<file path="src/rtl/button_conditioner_pkg.sv">
// Shared constants for the player-input path: channel indices and debounce defaults.
// Latency: n/a (package only).
// Backpressure: n/a (package only).
// Contents: BTN_* channel indices, NUM_BUTTONS, DEBOUNCE_CYCLES_DEFAULT,
//           repeat_phase_t (auto-repeat phase) and max_int helper.
package overcooked_input_pkg;

  // Channel index of each board button within the conditioned bus.
  localparam int BTN_CHOP  = 0;
  localparam int BTN_LEFT  = 1;
  localparam int BTN_RIGHT = 2;
  localparam int BTN_UP    = 3;
  localparam int BTN_DOWN  = 4;

  localparam int NUM_BUTTONS = 5;

  // About 15.4 ms of required stability at the 65 MHz pixel clock.
  localparam int DEBOUNCE_CYCLES_DEFAULT = 1_000_000;

  // Auto-repeat: waiting for the initial hold delay, then the steady period.
  typedef enum logic {
    PH_DELAY  = 1'b0,
    PH_PERIOD = 1'b1
  } repeat_phase_t;

  function automatic int max_int(input int a, input int b);
    return (a > b) ? a : b;
  endfunction

endpackage

</file>
<file path="src/rtl/button_conditioner_if.sv">
// Button bus between the raw board inputs and the player-control logic.
// Latency: n/a (wiring only).
// Backpressure: none; levels and pulses are unconditional.
// Signals: noisy_in (raw levels), clean_out (debounced levels),
//          rise_out / fall_out (one-cycle edge pulses), press_out (rise plus repeats).
// Modports: slave = conditioner side, master = source/consumer side.
interface button_conditioner_if
  import overcooked_input_pkg::*;
#(
  parameter int NUM_CH = NUM_BUTTONS
) ();

  logic [NUM_CH-1:0] noisy_in;
  logic [NUM_CH-1:0] clean_out;
  logic [NUM_CH-1:0] rise_out;
  logic [NUM_CH-1:0] fall_out;
  logic [NUM_CH-1:0] press_out;

  modport slave (
    input  noisy_in,
    output clean_out,
    output rise_out,
    output fall_out,
    output press_out
  );

  modport master (
    output noisy_in,
    input  clean_out,
    input  rise_out,
    input  fall_out,
    input  press_out
  );

endinterface

</file>
<file path="src/rtl/button_conditioner_debounce_channel.sv">
// One button channel: 2-flop synchroniser, stability counter, edge pulses, optional auto-repeat.
// Latency: a stable input change reaches clean on the (DEBOUNCE_CYCLES+4)th clock_in edge.
// Backpressure: none; pulses are single-cycle and unconditional.
// Ports: clock_in, reset_in (sync, active-high), noisy (raw level),
//        clean, rise, fall, press (registered outputs).
// Build option: BUTTON_CONDITIONER_AUTOREPEAT_EN adds the hold-to-repeat press stream.
module debounce_channel
  import overcooked_input_pkg::*;
#(
  parameter int DEBOUNCE_CYCLES = DEBOUNCE_CYCLES_DEFAULT
`ifdef BUTTON_CONDITIONER_AUTOREPEAT_EN
  ,
  parameter int REPEAT_DELAY  = 26_000_000,
  parameter int REPEAT_PERIOD = 6_500_000
`endif
) (
  input  logic clock_in,
  input  logic reset_in,
  input  logic noisy,
  output logic clean,
  output logic rise,
  output logic fall,
  output logic press
);

  localparam int CW = $clog2(DEBOUNCE_CYCLES + 1);
  localparam logic [CW-1:0] CNT_MAX = CW'(DEBOUNCE_CYCLES);

  logic          sync1;
  logic          sync2;
  logic          candidate;
  logic [CW-1:0] cnt;

  // The counter saturates at CNT_MAX, so commit stays true while the input is
  // stable; the edge terms only fire when the committed value actually differs.
  logic commit;
  logic commit_rise;
  logic commit_fall;

  assign commit      = (sync2 == candidate) && (cnt == CNT_MAX);
  assign commit_rise = commit &&  candidate && !clean;
  assign commit_fall = commit && !candidate &&  clean;

  // Reset captures the live input everywhere so no edge is reported for it.
  always_ff @(posedge clock_in) begin
    if (reset_in) begin
      sync1     <= noisy;
      sync2     <= noisy;
      candidate <= noisy;
      clean     <= noisy;
      cnt       <= '0;
      rise      <= 1'b0;
      fall      <= 1'b0;
    end else begin
      sync1 <= noisy;
      sync2 <= sync1;
      rise  <= commit_rise;
      fall  <= commit_fall;
      if (sync2 != candidate) begin
        candidate <= sync2;
        cnt       <= '0;
      end else if (cnt == CNT_MAX) begin
        clean <= candidate;
      end else begin
        cnt <= cnt + CW'(1);
      end
    end
  end

`ifdef BUTTON_CONDITIONER_AUTOREPEAT_EN
  localparam int RW = $clog2(max_int(REPEAT_DELAY, REPEAT_PERIOD) + 1);
  localparam logic [RW-1:0] DELAY_END  = RW'(REPEAT_DELAY - 1);
  localparam logic [RW-1:0] PERIOD_END = RW'(REPEAT_PERIOD - 1);

  repeat_phase_t phase, phase_nxt;
  logic [RW-1:0] rcnt, rcnt_nxt;
  logic          rep, rep_nxt;

  always_ff @(posedge clock_in) begin
    if (reset_in) begin
      phase <= PH_DELAY;
      rcnt  <= '0;
      rep   <= 1'b0;
    end else begin
      phase <= phase_nxt;
      rcnt  <= rcnt_nxt;
      rep   <= rep_nxt;
    end
  end

  // A falling commit clears the counter on the same edge, so a release can
  // never be followed by a stray repeat pulse.
  always_comb begin
    phase_nxt = phase;
    rcnt_nxt  = rcnt;
    rep_nxt   = 1'b0;
    if (commit_rise || !clean || commit_fall) begin
      rcnt_nxt  = '0;
      phase_nxt = PH_DELAY;
    end else if ((phase == PH_DELAY) && (rcnt == DELAY_END)) begin
      rep_nxt   = 1'b1;
      rcnt_nxt  = '0;
      phase_nxt = PH_PERIOD;
    end else if ((phase == PH_PERIOD) && (rcnt == PERIOD_END)) begin
      rep_nxt  = 1'b1;
      rcnt_nxt = '0;
    end else begin
      rcnt_nxt = rcnt + RW'(1);
    end
  end

  assign press = rise | rep;
`else
  assign press = rise;
`endif

endmodule

</file>
<file path="src/rtl/button_conditioner.sv">
// Multi-channel button conditioner: NUM_CH independent synchronise/debounce/edge-detect lanes.
// Latency: a stable input change reaches clean_out on the (DEBOUNCE_CYCLES+4)th clock_in edge.
// Backpressure: none; every lane outputs unconditional levels and one-cycle pulses.
// Ports: clock_in, reset_in (sync, active-high), btn (button_conditioner_if.slave:
//        noisy_in in; clean_out, rise_out, fall_out, press_out out).
// Build option: BUTTON_CONDITIONER_AUTOREPEAT_EN enables hold-to-repeat on press_out.
module button_conditioner
  import overcooked_input_pkg::*;
#(
  parameter int NUM_CH          = NUM_BUTTONS,
  parameter int DEBOUNCE_CYCLES = DEBOUNCE_CYCLES_DEFAULT,
  parameter int REPEAT_DELAY    = 26_000_000,
  parameter int REPEAT_PERIOD   = 6_500_000
) (
  input  logic           clock_in,
  input  logic           reset_in,
  button_conditioner_if.slave btn
);

  if (DEBOUNCE_CYCLES < 1 || REPEAT_DELAY < 1 || REPEAT_PERIOD < 1) begin : g_bad_cfg
    $error("button_conditioner: DEBOUNCE_CYCLES, REPEAT_DELAY and REPEAT_PERIOD must be >= 1");
  end

  logic [NUM_CH-1:0] clean_v;
  logic [NUM_CH-1:0] rise_v;
  logic [NUM_CH-1:0] fall_v;
  logic [NUM_CH-1:0] press_v;

  for (genvar i = 0; i < NUM_CH; i++) begin : g_ch
    debounce_channel #(
      .DEBOUNCE_CYCLES(DEBOUNCE_CYCLES)
`ifdef BUTTON_CONDITIONER_AUTOREPEAT_EN
      ,
      .REPEAT_DELAY   (REPEAT_DELAY),
      .REPEAT_PERIOD  (REPEAT_PERIOD)
`endif
    ) u_ch (
      .clock_in(clock_in),
      .reset_in(reset_in),
      .noisy   (btn.noisy_in[i]),
      .clean   (clean_v[i]),
      .rise    (rise_v[i]),
      .fall    (fall_v[i]),
      .press   (press_v[i])
    );
  end

  assign btn.clean_out = clean_v;
  assign btn.rise_out  = rise_v;
  assign btn.fall_out  = fall_v;
  assign btn.press_out = press_v;

endmodule
</file>
<file path="src/flat_wrapper.sv">
// flat-port wrapper written by rule: the top's interface ports become plain ports
module button_conditioner_flat import overcooked_input_pkg::*;
#(
  parameter int NUM_CH          = NUM_BUTTONS,
  parameter int DEBOUNCE_CYCLES = DEBOUNCE_CYCLES_DEFAULT,
  parameter int REPEAT_DELAY    = 26_000_000,
  parameter int REPEAT_PERIOD   = 6_500_000
)
  (clock_in, reset_in, btn_noisy_in, btn_clean_out, btn_rise_out, btn_fall_out, btn_press_out);
  button_conditioner_if #(.NUM_CH(NUM_CH)) btn_i ();
  input  logic clock_in;
  input  logic reset_in;
  input wire logic [$bits(btn_i.noisy_in)-1:0] btn_noisy_in;
  output wire logic [$bits(btn_i.clean_out)-1:0] btn_clean_out;
  output wire logic [$bits(btn_i.rise_out)-1:0] btn_rise_out;
  output wire logic [$bits(btn_i.fall_out)-1:0] btn_fall_out;
  output wire logic [$bits(btn_i.press_out)-1:0] btn_press_out;
  assign btn_i.noisy_in = btn_noisy_in;
  assign btn_clean_out = btn_i.clean_out;
  assign btn_rise_out = btn_i.rise_out;
  assign btn_fall_out = btn_i.fall_out;
  assign btn_press_out = btn_i.press_out;
  button_conditioner #(.NUM_CH(NUM_CH), .DEBOUNCE_CYCLES(DEBOUNCE_CYCLES), .REPEAT_DELAY(REPEAT_DELAY), .REPEAT_PERIOD(REPEAT_PERIOD)) u_core (.clock_in(clock_in), .reset_in(reset_in), .btn(btn_i));
endmodule
</file>
<file path="config.mk">
export PLATFORM = asap7
export DESIGN_NAME = button_conditioner_flat
export DESIGN_NICKNAME = d
export VERILOG_FILES = /design/src/rtl/button_conditioner_pkg.sv /design/src/rtl/button_conditioner_if.sv /design/src/rtl/button_conditioner_debounce_channel.sv /design/src/rtl/button_conditioner.sv /design/src/flat_wrapper.sv
export SDC_FILE = /design/constraint.sdc
export NUM_CORES = 1
export LEC_CHECK = 0
export ABC_AREA = 1
export BUFFER_PORTS_ARGS = -buffer_cell BUFx3_ASAP7_75t_R
export CAP_MARGIN = 20
export CELL_PAD_IN_SITES_DETAIL_PLACEMENT = 0
export CELL_PAD_IN_SITES_GLOBAL_PLACEMENT = 1
export CORE_UTILIZATION = 53
export CORNER = BC
export DETAILED_ROUTE_END_ITERATION = 10
export GPL_ROUTABILITY_DRIVEN = 0
export PLACE_DENSITY = 0.85
export SYNTH_ARGS = -nofsm -noshare
export SYNTH_HDL_FRONTEND = slang
export SYNTH_SLANG_ARGS = --single-unit
</file>
<file path="constraint.sdc">
# times in ps, capacitances in fF
create_clock -name clock_in -period 340 [get_ports clock_in]
set_clock_uncertainty 15 [all_clocks]
set_input_delay 68 -clock clock_in [delete_from_list [all_inputs] [get_ports clock_in]]
set_output_delay 68 -clock clock_in [all_outputs]
set_load 1 [all_outputs]
</file>
<file path="asap7_excerpts/config.mk">
# Some lines of asap7/config.mk
# The design's config.mk overrides what is set with ?=.
export DONT_USE_CELLS          = *x1p*_ASAP7* *xp*_ASAP7*
export DONT_USE_CELLS          += SDF* ICG*
export MIN_ROUTING_LAYER       ?= M2
export MIN_CLK_ROUTING_LAYER   ?= M4
export MAX_ROUTING_LAYER       ?= M7
</file>
<file path="asap7_excerpts/tech.lef">
# Some lines of asap7/lef/asap7_tech_1x_201209.lef
LAYER M2
  TYPE ROUTING ;
  DIRECTION HORIZONTAL ;
  WIDTH 0.018 ;
  PITCH 0.045 0.036 ;
END M2
LAYER M3
  TYPE ROUTING ;
  DIRECTION VERTICAL ;
  PITCH 0.036 ;
  WIDTH 0.018 ;
END M3
LAYER M4
  TYPE ROUTING ;
  DIRECTION HORIZONTAL ;
  PITCH 0.048 ;
  WIDTH 0.024 ;
END M4
LAYER M5
  TYPE ROUTING ;
  DIRECTION VERTICAL ;
  PITCH 0.048 ;
  WIDTH 0.024 ;
END M5
LAYER M6
  TYPE ROUTING ;
  DIRECTION HORIZONTAL ;
  PITCH 0.064 ;
  WIDTH 0.032 ;
END M6
LAYER M7
  TYPE ROUTING ;
  DIRECTION VERTICAL ;
  PITCH 0.064 ;
  WIDTH 0.032 ;
  TYPE ROUTING ;
  DIRECTION VERTICAL ;
END M7
# Some lines of asap7/lef/asap7sc7p5t_28_R_1x_220121a.lef
SITE asap7sc7p5t
  CLASS CORE ;
  SIZE 0.054 BY 0.270 ;
END asap7sc7p5t
</file>
<file path="asap7_excerpts/setRC.tcl">
# Some lines of asap7/setRC.tcl
# Resistance in kohm and capacitance in fF, per um of wire. Final timing uses extracted values instead.
set_layer_rc -layer M2 -resistance 4.62311E-02 -capacitance 1.84542E-01
set_layer_rc -layer M3 -resistance 3.63251E-02 -capacitance 1.53955E-01
set_layer_rc -layer M4 -resistance 2.03083E-02 -capacitance 1.89434E-01
set_layer_rc -layer M5 -resistance 1.93005E-02 -capacitance 1.71593E-01
set_layer_rc -layer M6 -resistance 1.18619E-02 -capacitance 1.76146E-01
set_layer_rc -layer M7 -resistance 1.25311E-02 -capacitance 1.47030E-01
set_wire_rc -signal -resistance 3.23151E-02 -capacitance 1.73323E-01
set_wire_rc -clock -resistance 5.13971E-02 -capacitance 1.44549E-01
</file>
<file path="asap7_excerpts/cells.lib">
/* Excerpt of the cell library that the flow read, with its values unchanged. It holds, for a
   selection of cell families, the type with the most instances after synthesis of run 1. Some cells
   of the worst setup path after layout of run 1 are included. Delay tables are given for some arcs
   of that path, cut to the rows and columns near its slews and loads. Further tables are examples,
   with their first few index points only. All files have the units and conditions of the first.
   Other cells, attributes and tables are omitted. */
/* asap7/lib/NLDM/asap7sc7p5t_INVBUF_RVT_FF_nldm_220122.lib.gz */
library (asap7sc7p5t_INVBUF_RVT_FF_nldm_211120) {
  delay_model : table_lookup;
  capacitive_load_unit (1,ff);
  leakage_power_unit : "1pW";
  time_unit : "1ps";
  voltage_unit : "1V";
  input_threshold_pct_fall : 50;
  input_threshold_pct_rise : 50;
  nom_temperature : 0;
  nom_voltage : 0.77;
  output_threshold_pct_fall : 50;
  output_threshold_pct_rise : 50;
  slew_lower_threshold_pct_fall : 10;
  slew_lower_threshold_pct_rise : 10;
  slew_upper_threshold_pct_fall : 90;
  slew_upper_threshold_pct_rise : 90;
  operating_conditions (PVT_0P77V_0C) {
    process : 1;
    temperature : 0;
    voltage : 0.77;
  }
  lu_table_template (delay_template_7x7_x1) {
    variable_1 : input_net_transition;
    variable_2 : total_output_net_capacitance;
  }
  cell (BUFx3_ASAP7_75t_R) {
    area : 0.08748;
    pin (Y) {
      direction : output;
      function : "A";
      timing () {
        related_pin : "A";
        timing_sense : positive_unate;
        timing_type : combinational;
        cell_rise (delay_template_7x7_x1) {
          index_1 ("5, 10, 20");
          index_2 ("1.44, 2.88");
          values ( \
            "11.5991, 13.2707", \
            "13.1278, 14.7776", \
            "15.8255, 17.495" \
          );
        }
      }
    }
    pin (A) {
      direction : input;
      capacitance : 0.693513;
      rise_capacitance : 0.693366;
      fall_capacitance : 0.693513;
    }
  }
  cell (INVx1_ASAP7_75t_R) {
    area : 0.04374;
    leakage_power () {
      value : 32.6162;
    }
    pin (Y) {
      direction : output;
      function : "!A";
      timing () {
        related_pin : "A";
        timing_sense : negative_unate;
        timing_type : combinational;
        cell_rise (delay_template_7x7_x1) {
          index_1 ("20, 40");
          index_2 ("1.44, 2.88");
          values ( \
            "11.5546, 16.0743", \
            "15.3862, 21.4407" \
          );
        }
      }
    }
    pin (A) {
      direction : input;
      capacitance : 0.683716;
      rise_capacitance : 0.683678;
      fall_capacitance : 0.683716;
    }
  }
}
/* asap7/lib/NLDM/asap7sc7p5t_SIMPLE_RVT_FF_nldm_211120.lib.gz */
library (asap7sc7p5t_SIMPLE_RVT_FF_nldm_250407) {
  power_lut_template (power_template_7x7) {
    variable_1 : input_transition_time;
    variable_2 : total_output_net_capacitance;
  }
  cell (NAND2x1_ASAP7_75t_R) {
    area : 0.08748;
    cell_leakage_power : 73.0228;
    leakage_power () {
      value : 73.0228;
    }
    pin (Y) {
      direction : output;
      function : "(!A) + (!B)";
      internal_power () {
        related_pin : "B";
        rise_power (power_template_7x7) {
          index_1 ("5, 10, 20");
          index_2 ("0.72, 1.44");
          values ( \
            "0.258992, 0.283162", \
            "0.236216, 0.257186", \
            "0.228164, 0.240709" \
          );
        }
      }
    }
    pin (A) {
      direction : input;
      capacitance : 1.07898;
      rise_capacitance : 1.07898;
      fall_capacitance : 1.04531;
    }
    pin (B) {
      direction : input;
      capacitance : 1.08055;
      rise_capacitance : 1.07894;
      fall_capacitance : 1.08055;
    }
  }
  cell (NOR2x1_ASAP7_75t_R) {
    area : 0.08748;
    cell_leakage_power : 45.8729;
    leakage_power () {
      value : 45.8729;
    }
    pin (Y) {
      direction : output;
      function : "(!A * !B)";
    }
    pin (A) {
      direction : input;
      capacitance : 1.08944;
      rise_capacitance : 1.05275;
      fall_capacitance : 1.08944;
    }
    pin (B) {
      direction : input;
      capacitance : 1.10419;
      rise_capacitance : 1.10419;
      fall_capacitance : 1.10223;
    }
  }
}
/* asap7/lib/NLDM/asap7sc7p5t_SEQ_RVT_FF_nldm_220123.lib */
library (asap7sc7p5t_SEQ_RVT_FF_nldm_220123) {
  lu_table_template (delay_template_7x7) {
    variable_1 : input_net_transition;
    variable_2 : total_output_net_capacitance;
  }
  power_lut_template (passive_power_template_7x1) {
    variable_1 : input_transition_time;
  }
  cell (DFFHQNx1_ASAP7_75t_R) {
    area : 0.2916;
    leakage_power () {
      value : 150.698;
    }
    pin (QN) {
      direction : output;
      function : "IQN";
      timing () {
        related_pin : "CLK";
        timing_sense : non_unate;
        timing_type : rising_edge;
        cell_fall (delay_template_7x7) {
          index_1 ("5, 10, 20");
          index_2 ("1.44, 2.88, 5.76");
          values ( \
            "35.789, 41.5655, 50.4255", \
            "37.3171, 43.095, 51.954", \
            "40.0331, 45.8049, 54.6668" \
          );
        }
      }
    }
    pin (CLK) {
      direction : input;
      capacitance : 0.52201;
      rise_capacitance : 0.517449;
      fall_capacitance : 0.52201;
      internal_power () {
        when : "(!D * !QN)";
        fall_power (passive_power_template_7x1) {
          index_1 ("5, 10, 20");
          values ( \
            "0.729938, 0.724046, 0.718802" \
          );
        }
      }
    }
    pin (D) {
      direction : input;
      capacitance : 0.62135;
      rise_capacitance : 0.62135;
      fall_capacitance : 0.619256;
    }
    ff (IQN,IQNN) {
      clocked_on : "CLK";
      next_state : "!D";
    }
  }
}
</file>
# Use of the excerpt's cells after synthesis of run 1

Instances and area:

| cell type                     | number | total area (µm²) |
|---|---|---|
| DFFHQNx1                      | 130    | 37.908 |
| INVx1                         | 114    | 4.986 |
| NAND2x1                       | 108    | 9.448 |
| NOR2x1                        | 106    | 9.273 |
| BUFx3                         | 2      | 0.175 |
| types not in the excerpt (24) | 341    | 36.669 |
| total                         | 801    | 98.459 |

# Cell delays on the worst setup path of the routed design of run 1

Loads are pin plus wire capacitance. Wire resistance can move a delay away from a plain table lookup.

Kind: flip-flop to output port
Launch clock arrival: 60.5 ps

Arc by arc:

| cell type | timing arc | edges        | input wire delay (ps) | input transition (ps) | output load (fF) | cell delay (ps) | output arrival (ps) |
|---|---|---|---|---|---|---|---|
| DFFHQNx1  | CLK to QN  | rise to fall | 0.0                   | 10.6                  | 2.88             | 43.1            | 103.6 |
| INVx1     | A to Y     | fall to rise | 0.3                   | 25.1                  | 1.75             | 13.4            | 117.3 |
| BUFx3     | A to Y     | rise to rise | 0.4                   | 17.1                  | 1.19             | 14.7            | 132.4 |

Data arrival time: 132.6 ps
Data required time: 257.0 ps
Path slack: 124.4 ps

==> flow_metrics.py, run 1 <==
metrics = {
    "outcome": {
        "outcome": "finished, final reports clean",
    },
    "synthesis": {
        "synth_fa_ha_area_frac": 0,
        "synth.most_common_cell": "DFFHQNx1",
        "ys_seq_area_frac": 0.385,
        "async_flop_share": 0,
        "synth-xor-area-share": 0.0182,
        "synth-simple-area-share": 0.418,
        "post_synth.cell_area_avg_um2": 0.123,
        "synth_cell_type_count": 29,
        "yosys-top-cells-count": "130 x DFFHQNx1, 114 x INVx1, 108 x NAND2x1, 106 x NOR2x1, 79 x AND3x1",
        "synth_compound_area_frac": 0.104,
        "ys.flop_type": "DFFHQNx1",
        "synth_comb_area_leader": "simple AND/OR/NAND/NOR gates",
        "synth_area_leaders": "DFFHQNx1 39%, NAND2x1 9.6%, NOR2x1 9.4%",
        "ys_ff_latch": 130,
        "synth_area_um2": 98.5,
        "netlist.area_leader.share": 0.385,
        "yosysTopAreaCell": "DFFHQNx1",
        "syn_nets": 808,
        "synth_warnings": 1,
        "syn_inst": 801,
    },
    "routing": {
        "drt-initial-drc-count": 90,
        "wl_per_cell_um": 1.49,
        "wl_mm": 1.39,
        "first_pass_iters": 4,
        "antenna_left": 0,
        "vias": 5856,
        "remaining_drc_errors": 0,
        "vias_per_cell": 6.26,
    },
    "clocking": {
        "numClockSinks": 130,
        "clockRootBuffer": "BUFx4",
        "clk_latency_ps": 61,
        "cts_resized": 0,
        "htreeDepth": 4,
        "tritoncts": "built",
        "clockBufferDepth": 2,
        "path_clk_slew_ps": 11,
        "numCtsBuffers": 17,
        "postCtsHoldBufs": 5,
        "cts_post_setup_buffers_inserted": 0,
    },
    "worst_hold_path": {
        "whs_path_depth": 2,
        "hold_path.class": "in2reg",
    },
    "critical_path": {
        "rrSetupSlack_ps": 135,
        "crit_end": "btn_clean_out[2]",
        "end_kind": "primary output",
        "crit_start": "u_core.g_ch[2].u_ch.clean",
        "cp-start-kind": "register",
        "critPathRequiredTime_ps": 257,
        "cp.arrival_ps": 133,
        "r2r_start": "u_core.g_ch[1].u_ch.sync2",
        "crit_path_max_fanout": 3,
        "path_class": "reg2out",
        "r2r_end": "u_core.g_ch[1].u_ch.clean",
        "rr_worst_depth": 6,
    },
    "sta": {
        "max_freq_mhz": 4640,
        "slew_headroom": 0.634,
        "slew_violations": 0,
        "whs_ps": 3.58,
        "rsz0062_at_grt": "false",
        "hold_violations": 0,
        "setup_viol": 0,
        "min_period_ps": 216,
        "period_share": 0.634,
        "finalSetupTns_ps": 0,
        "tightest_slew_ps": 117,
    },
    "grt": {
        "grt_usage": 0.0733,
        "grt_pass1_wl_mm": 2.43,
        "grt-ovfl-total": 0,
        "grt_start_max_net_pins": 19,
        "grt_pass1_vias": 5763,
    },
    "place": {
        "dp_hpwl_mm": 1.06,
        "place_area_um2": 102,
        "io_buffers": 26,
    },
    "power_and_ir_drop": {
        "power.leakage_nw": 64.8,
        "powerDensity_nw_per_um2": 13200,
        "ir_worst_vdd_v": 0.00394,
        "p_total_mw": 1.42,
    },
    "layout": {
        "layout.nets": 830,
        "final_util": 0.591,
        "nFillCells": 933,
        "drive_gt1_frac": 0.207,
        "antenna_cells": 0,
        "area_delta_synth_final_pct": 9.86,
        "fin_area_um2": 108,
    },
    "floorplanning": {
        "row_count": 50,
        "die_w_um": 15.6,
        "fp.dieH_um": 15.6,
        "core_um2": 183,
        "ioPinCount": 27,
        "initial_core_util": 0.538,
        "die-area_um2": 244,
    },
    "run": {
        "drv_cap": 0,
    },
}
[routing by layer]
metal / GRT usage / wire length (um) / share of wire
M7: 0 / 0 / 0
M3: 0.146 / 685 / 0.49
M6: 0 / 0 / 0
M4: 0.0216 / 69 / 0.050
M2: 0.169 / 607 / 0.44
M5: 0.0208 / 28 / 0.020
[state kept, by name, indices dropped and copies added, names as in the netlist]
name	cells
u_core.g_ch.u_ch.cnt	100
u_core.g_ch.u_ch.press	5
u_core.g_ch.u_ch.sync1	5
u_core.g_ch.u_ch.sync2	5
u_core.g_ch.u_ch.fall	5
u_core.g_ch.u_ch.clean	5
u_core.g_ch.u_ch.candidate	5
[how the worst min path moves through the flow]
stage	slack [ps]	from	endpoint
finish	4	btn_noisy_in[0]	u_core.g_ch[0].u_ch.sync1
global route	0.4	btn_noisy_in[0]	u_core.g_ch[0].u_ch.sync1
CTS	3	btn_noisy_in[2]	u_core.g_ch[2].u_ch.sync1
detailed placement	25	u_core.g_ch[1].u_ch.cnt[18]	u_core.g_ch[1].u_ch.cnt[18]
global placement	24	u_core.g_ch[1].u_ch.cnt[18]	u_core.g_ch[1].u_ch.cnt[18]
floorplan	22	u_core.g_ch[1].u_ch.cnt[18]	u_core.g_ch[1].u_ch.cnt[18]
[cell usage in the layout (no fill, tap or decap)]
| cell | count |
|---|---|
| NAND3x1 | 21 |
| AO21x1 | 26 |
| BUFx4 | 1 |
| NOR3x1 | 6 |
| OR2x2 | 10 |
| XOR2x2 | 8 |
| OR3x1 | 4 |
| AND3x1 | 79 |
| XOR2x1 | 1 |
| INVx3 | 3 |
| OA21x2 | 13 |
| XNOR2x1 | 1 |
| XNOR2x2 | 1 |
| BUFx10 | 16 |
| DFFHQNx1 | 130 |
| AOI21x1 | 30 |
| INVx2 | 3 |
| AND2x2 | 41 |
| AOI211x1 | 1 |
| OR4x1 | 8 |
| NAND3x2 | 2 |
| OAI21x1 | 25 |
| NOR3x2 | 2 |
| AND4x1 | 3 |
| BUFx24 | 2 |
| BUFx4f | 2 |
| NAND2x1 | 108 |
| NOR2x2 | 17 |
| BUFx3 | 28 |
| INVx1 | 114 |
| BUFx2 | 7 |
| NAND2x2 | 11 |
| NOR2x1 | 106 |
| BUFx12 | 6 |
[critical path: stages (launching register included)]
cell      delay (ps)
DFFHQNx1          43
INVx1             13
BUFx3             15
[power breakdown]
group | switching (mW) | total [mW] | leakage, nW | internal, mW
Sequential | 0.0129 | 0.604 | 21.2 | 0.591
Combinational | 0.0511 | 0.0873 | 37.7 | 0.0361
Clock | 0.234 | 0.733 | 5.90 | 0.499
Total | 0.298 | 1.42 | 64.8 | 1.13
[stage by stage]
stage	setup slack [ps]	std cells
final	124	936
after global routing	119	936
after CTS	124	936
after detailed placement	100	899
after global placement	103	899
after floorplan	139	801
[final cells by class]
type / count / area (um2) / area share
Sequential cell: 130 / 37.9 / 0.350
Multi-Input combinational cell: 524 / 53.1 / 0.491
Timing Repair Buffer: 33 / 2.81 / 0.0260
Clock inverter: 3 / 0.219 / 0.00202
Inverter: 117 / 5.16 / 0.0477
Tap cell: 100 / 2.92 / 0.0270
Clock buffer: 29 / 6.02 / 0.0557
[cells by family after synthesis]
group                     Yosys count
buffers and inverters             147
xor gates and xnor gates           11
DFF                               130
and+or+nand+nor                   418
AOI/OAI and AO/OA                  95
Note: power is estimated with default switching activity, not from simulation.
==> inputs of run 2 (changes only) <==
--- a/config.mk
+++ b/config.mk
@@ -10,11 +10,11 @@
 export CAP_MARGIN = 20
 export CELL_PAD_IN_SITES_DETAIL_PLACEMENT = 0
 export CELL_PAD_IN_SITES_GLOBAL_PLACEMENT = 1
-export CORE_UTILIZATION = 53
+export CORE_UTILIZATION = 49
 export CORNER = BC
 export DETAILED_ROUTE_END_ITERATION = 10
 export GPL_ROUTABILITY_DRIVEN = 0
-export PLACE_DENSITY = 0.85
+export PLACE_DENSITY = 0.79
 export SYNTH_ARGS = -nofsm -noshare
 export SYNTH_HDL_FRONTEND = slang
 export SYNTH_SLANG_ARGS = --single-unit
==> constraint.sdc (replaced) <==
# times in ps, capacitances in fF
create_clock -name clock_in -period 210 [get_ports clock_in]
set_clock_uncertainty 15 [all_clocks]
set_input_delay 42 -clock clock_in [delete_from_list [all_inputs] [get_ports clock_in]]
set_output_delay 42 -clock clock_in [all_outputs]
set_load 1 [all_outputs]
==> flow_metrics.py, run 2 (synthesis results as in run 1) <==
metrics = {
    "layout": {
        "final_util": 0.551,
        "mostFrequentLayoutCell": "DFFHQNx1",
        "layout.nets": 856,
        "top_register": "u_core.g_ch.u_ch.cnt",
        "fin_area_um2": 109,
        "layout_common_cells": "130 x DFFHQNx1, 114 x INVx1, 108 x NAND2x1",
        "antenna_cells": 0,
        "drive_gt1_frac": 0.229,
        "area_delta_synth_final_pct": 11.2,
        "largest_reg_flops": 100,
    },
    "critical_path": {
        "cp-start-kind": "register",
        "path_class": "reg2reg",
        "crit_path_max_fanout": 6,
        "r2r_end": "u_core.g_ch[3].u_ch.cnt[13]",
        "r2r_start": "u_core.g_ch[3].u_ch.cnt[0]",
        "end_kind": "register",
        "rr_worst_depth": 6,
        "rrSetupSlack_ps": 14,
        "critPathRequiredTime_ps": 250,
        "cp.arrival_ps": 236,
    },
    "clocking": {
        "numCtsBuffers": 17,
        "clockRootBuffer": "BUFx4",
        "tritoncts": "built",
        "clockBufferDepth": 2,
        "numClockSinks": 130,
        "cts_resized": 0,
        "htreeDepth": 4,
        "clk_latency_ps": 63,
        "cts_post_setup_buffers_inserted": 0,
        "path_clk_slew_ps": 11,
        "postCtsHoldBufs": 16,
    },
    "place": {
        "place_area_um2": 103,
        "io_buffers": 26,
        "dp_hpwl_mm": 1.05,
    },
    "worst_hold_path": {
        "whs_path_depth": 4,
        "hold_start": "reset_in",
        "hold_end": "u_core.g_ch[1].u_ch.clean",
        "hold_path.class": "in2reg",
    },
    "routing": {
        "dr_wl_m3_um": 675,
        "wl_mm": 1.40,
        "antenna_left": 0,
        "vias": 5868,
        "m4_length_um": 67,
        "drt-m2-wl_um": 634,
        "first_pass_iters": 3,
        "vias_per_cell": 6.09,
        "wl_per_cell_um": 1.45,
        "drt-initial-drc-count": 134,
        "remaining_drc_errors": 0,
    },
    "grt": {
        "grt_usage": 0.0693,
        "grt_pass1_wl_mm": 2.46,
        "grt_start_max_net_pins": 19,
        "grt-ovfl-total": 0,
        "grt_pass1_vias": 5742,
    },
    "sta": {
        "slew_headroom": 0.842,
        "finalSetupTns_ps": 0,
        "tightest_slew_ps": 50.6,
        "min_period_ps": 196,
        "hold_violations": 0,
        "slew_violations": 0,
        "rsz0062_at_grt": "false",
        "max_freq_mhz": 5090,
        "setup_viol": 0,
        "period_share": 0.935,
    },
    "power_and_ir_drop": {
        "powerDensity_nw_per_um2": 19700,
        "power.leakage_nw": 65.8,
        "ir_worst_vdd_v": 0.00754,
    },
    "floorplanning": {
        "core_um2": 199,
        "fp.dieH_um": 16.2,
        "row_count": 52,
        "initial_core_util": 0.496,
        "ioPinCount": 27,
        "die_w_um": 16.2,
        "die-area_um2": 262,
    },
    "outcome": {
        "outcome": "finished, final reports clean",
    },
    "run": {
        "drv_cap": 0,
    },
}
[run 2: how the worst max path moves through the flow]
stage | start | end | slack [ps] | cells past startpoint
global route | u_core.g_ch[0].u_ch.cnt[0] | u_core.g_ch[0].u_ch.cnt[15] | 7 | 7
CTS | u_core.g_ch[0].u_ch.cnt[0] | u_core.g_ch[0].u_ch.cnt[15] | 15 | 7
detailed placement | u_core.g_ch[0].u_ch.cnt[0] | u_core.g_ch[0].u_ch.cnt[15] | 13 | 7
finish | u_core.g_ch[3].u_ch.cnt[0] | u_core.g_ch[3].u_ch.cnt[13] | 14 | 6
global placement | u_core.g_ch[0].u_ch.cnt[0] | u_core.g_ch[0].u_ch.cnt[15] | 15 | 7
floorplan | u_core.g_ch[0].u_ch.cnt[0] | u_core.g_ch[0].u_ch.cnt[15] | 21 | 7
[run 2: area by class of cell]
cell class                 count  area, um2
timing repair buffer          59       5.00
sequential                   130       37.9
tap                          104       3.03
clock buffer                  29       5.15
multi-input combinational    524       53.1
fill                        1021       89.2
clock inverter                 1     0.0729
inverter                     117       5.16
[run 2: per-layer routing]
layer / up-vias / global-route usage / share of wire
M1: 2585 / - / -
M2: 3114 / 0.166 / 0.45
M3: 141 / 0.134 / 0.48
M4: 28 / 0.0233 / 0.048
M5: 0 / 0.0163 / 0.014
M6: 0 / 0 / 0
M7: - / 0 / 0
[run 2: stage by stage]
step                hold slack (ps)  cells  power, mW  worst slack (ps)
floorplan                      17.8    801       1.13              21.3
global placement               24.2    915       1.15              14.7
detailed placement             24.9    915       1.15              12.8
CTS                           0.133    961       2.17              15.3
global route                  0.878    964       2.21              6.83
finish                        0.955    964       2.16              13.7
[run 2: worst max-delay path, cell delays in order, from the launching register on]
cell      delay, ps
DFFHQNx1         50
NOR2x2           24
NAND3x2          28
NOR2x2           19
NAND2x2          22
NOR2x2           11
OA21x2           17
[run 2: where the power goes]
part,internal (mW),switching (mW),total (mW)
sequential,0.956,0.0200,0.976
clock,0.659,0.364,1.02
combinational,0.0681,0.0877,0.156
==> inputs of run 3 (changes only) <==
--- a/config.mk
+++ b/config.mk
@@ -10,6 +10,7 @@
 export CAP_MARGIN = 20
 export CELL_PAD_IN_SITES_DETAIL_PLACEMENT = 0
 export CELL_PAD_IN_SITES_GLOBAL_PLACEMENT = 1
+export CORE_MARGIN = 0.75
 export CORE_UTILIZATION = 49
 export CORNER = BC
 export DETAILED_ROUTE_END_ITERATION = 10
==> constraint.sdc (replaced) <==
# times in ps, capacitances in fF
create_clock -name clock_in -period 210 [get_ports clock_in]
set_clock_uncertainty 15 [all_clocks]
set_input_delay 0 -clock clock_in [delete_from_list [all_inputs] [get_ports clock_in]]
set_output_delay 0 -clock clock_in [all_outputs]
set_load 1 [all_outputs]
==> flow_metrics.py, run 3 (synthesis results as in run 1) <==
metrics = {
    "outcome": {
        "outcome": "finished, final reports clean",
    },
    "power_and_ir_drop": {
        "p_seq_frac": 0.456,
        "ir_worst_vdd_v": 0.00644,
        "power_frac_comb": 0.076,
        "powerDensity_nw_per_um2": 19400,
        "p_sw_uw": 469,
        "p_clk_frac": 0.469,
        "power.leakage_nw": 66.2,
        "p_sw_frac": 0.219,
        "intPower_mw": 1.67,
    },
    "layout": {
        "final_util": 0.557,
        "layout_common_cells": "130 x DFFHQNx1, 114 x INVx1, 108 x NAND2x1",
        "ff_latch_area_um2": 37.9,
        "top_register": "u_core.g_ch.u_ch.cnt",
        "multi_input_area_um2": 53.1,
        "antenna_cells": 0,
        "largest_reg_flops": 100,
        "layout.nets": 874,
        "drive_gt1_frac": 0.247,
        "nFillCells": 1024,
        "mostFrequentLayoutCell": "DFFHQNx1",
        "area_delta_synth_final_pct": 12.4,
    },
    "place": {
        "post-place-ws_ps": 12.1,
        "io_buffers": 26,
        "dp_hpwl_mm": 1.06,
    },
    "critical_path": {
        "crit_path_max_fanout": 6,
        "cp.arrival_ps": 231,
        "cpPeakStageDelay_ps": 47,
        "rr_worst_depth": 7,
        "path_class": "reg2reg",
        "path_common_cell": "NOR2x2",
        "critPathRequiredTime_ps": 245,
        "crit_end": "u_core.g_ch[0].u_ch.cnt[15]",
        "crit_start": "u_core.g_ch[0].u_ch.cnt[0]",
        "r2r_start": "u_core.g_ch[0].u_ch.cnt[0]",
        "cp_slowest_cell": "DFFHQNx1",
        "r2r_end": "u_core.g_ch[0].u_ch.cnt[15]",
        "cp-start-kind": "register",
        "crit_chain": "NOR2x2 > NAND2x2 > NOR2x2 > NAND2x2 > NOR2x2 > XOR2x2 > NOR2x2",
        "end_kind": "register",
        "rrSetupSlack_ps": 14,
    },
    "floorplanning": {
        "die_w_um": 15.7,
        "core_um2": 199,
        "initial_core_util": 0.496,
        "ioPinCount": 27,
        "fp.dieH_um": 15.7,
        "die-area_um2": 246,
        "row_count": 52,
    },
    "routing": {
        "first_pass_iters": 2,
        "vias_per_cell": 6.09,
        "antenna_left": 0,
        "vias": 5990,
        "wl_mm": 1.40,
        "wl_per_cell_um": 1.42,
        "drt-initial-drc-count": 128,
        "remaining_drc_errors": 0,
    },
    "sta": {
        "setup_ws_ps": 14.4,
        "setup_viol": 0,
        "hold_violations": 0,
        "slew_violations": 0,
        "period_share": 0.931,
        "max_freq_mhz": 5110,
        "rsz0062_at_grt": "false",
        "finalSetupTns_ps": 0,
        "slew_headroom": 0.815,
        "min_period_ps": 196,
        "tightest_slew_ps": 59.3,
    },
    "clocking": {
        "cts_post_setup_buffers_inserted": 0,
        "clk_latency_ps": 61,
        "postCtsHoldBufs": 40,
        "tritoncts": "built",
        "clockBufferDepth": 2,
        "numCtsBuffers": 17,
        "htreeDepth": 4,
        "numClockSinks": 130,
        "path_clk_slew_ps": 10,
        "clockRootBuffer": "BUFx4",
        "cts_resized": 0,
    },
    "grt": {
        "grt_usage": 0.0750,
        "grt_pass1_vias": 5881,
        "m2_usage": 0.167,
        "m4_usage": 0.0243,
        "grt_use_m3": 0.156,
        "top_usage_layer": "M2",
        "grt-ovfl-total": 0,
        "grt_start_max_net_pins": 19,
        "grt_pass1_wl_mm": 2.47,
    },
    "worst_hold_path": {
        "hold_path.class": "in2reg",
    },
    "run": {
        "drv_cap": 0,
    },
}
==> run 3: cell types whose count changed in the layout (fill, tap and decap cells not counted) <==
cell	before	now
BUFx3	38	36
BUFx12	4	3
BUFx6f	2	1
BUFx2	21	45
==> run 3: layout make-up <==
| type | instances | area share |
|---|---|---|
| timing repair buffer | 77 | 0.0561 |
| sequential | 130 | 0.343 |
| tap | 104 | 0.0274 |
| clock inverter | 1 | 0.000659 |
| multi-input combinational | 524 | 0.480 |
| clock buffer | 31 | 0.0464 |
| inverter | 117 | 0.0466 |
==> run 3: worst min path at each step <==
stage                    start                   endpoint  slack (ps)  depth (start not counted)
6_report              reset_in  u_core.g_ch[2].u_ch.clean           4                          7
5_1_grt        btn_noisy_in[2]  u_core.g_ch[2].u_ch.sync1           5                          8
4_1_cts               reset_in  u_core.g_ch[2].u_ch.clean           2                          7
3_5_place_dp   btn_noisy_in[2]  u_core.g_ch[2].u_ch.sync1         -13                          1
3_3_place_gp   btn_noisy_in[2]  u_core.g_ch[2].u_ch.sync1         -13                          1
2_1_floorplan  btn_noisy_in[0]  u_core.g_ch[0].u_ch.sync1         -24                          0
==> run 3: power by group through the flow <==
stage | sequential [mW] | clock, mW | combinational (mW)
after floorplan | 1.00 | 0 | 0.125
after global placement | 1.00 | 0 | 0.145
after detailed placement | 1.00 | 0 | 0.146
after CTS | 0.977 | 1.02 | 0.163
after global routing | 0.977 | 1.05 | 0.170
final | 0.976 | 1.00 | 0.162
==> run 3: stage by stage <==
| stage | instance area (um2) | std cells | power, mW | hold WS (ps) |
|---|---|---|---|---|
| 4_1_cts | 111 | 984 | 2.16 | 1.87 |
| 3_3_place_gp | 103 | 912 | 1.15 | -13.3 |
| 2_1_floorplan | 98.5 | 801 | 1.13 | -24.2 |
| 3_5_place_dp | 103 | 912 | 1.15 | -13.4 |
| 6_report | 111 | 984 | 2.14 | 4.28 |
| 5_1_grt | 111 | 984 | 2.20 | 4.76 |
==> run 3: critical path, delay by kind of cell (launching register included) <==
kind	cells	cell delay [ps]
XOR/XNOR	1	24
flip-flops	1	47
AND/OR/NAND/NOR	6	95
==> run 3: layer usage <==
layer  wire length (um)  share of wire
M2                  604           0.43
M3                  709           0.51
M4                   67          0.048
M5                   21          0.015
M6                    0              0
M7                    0              0
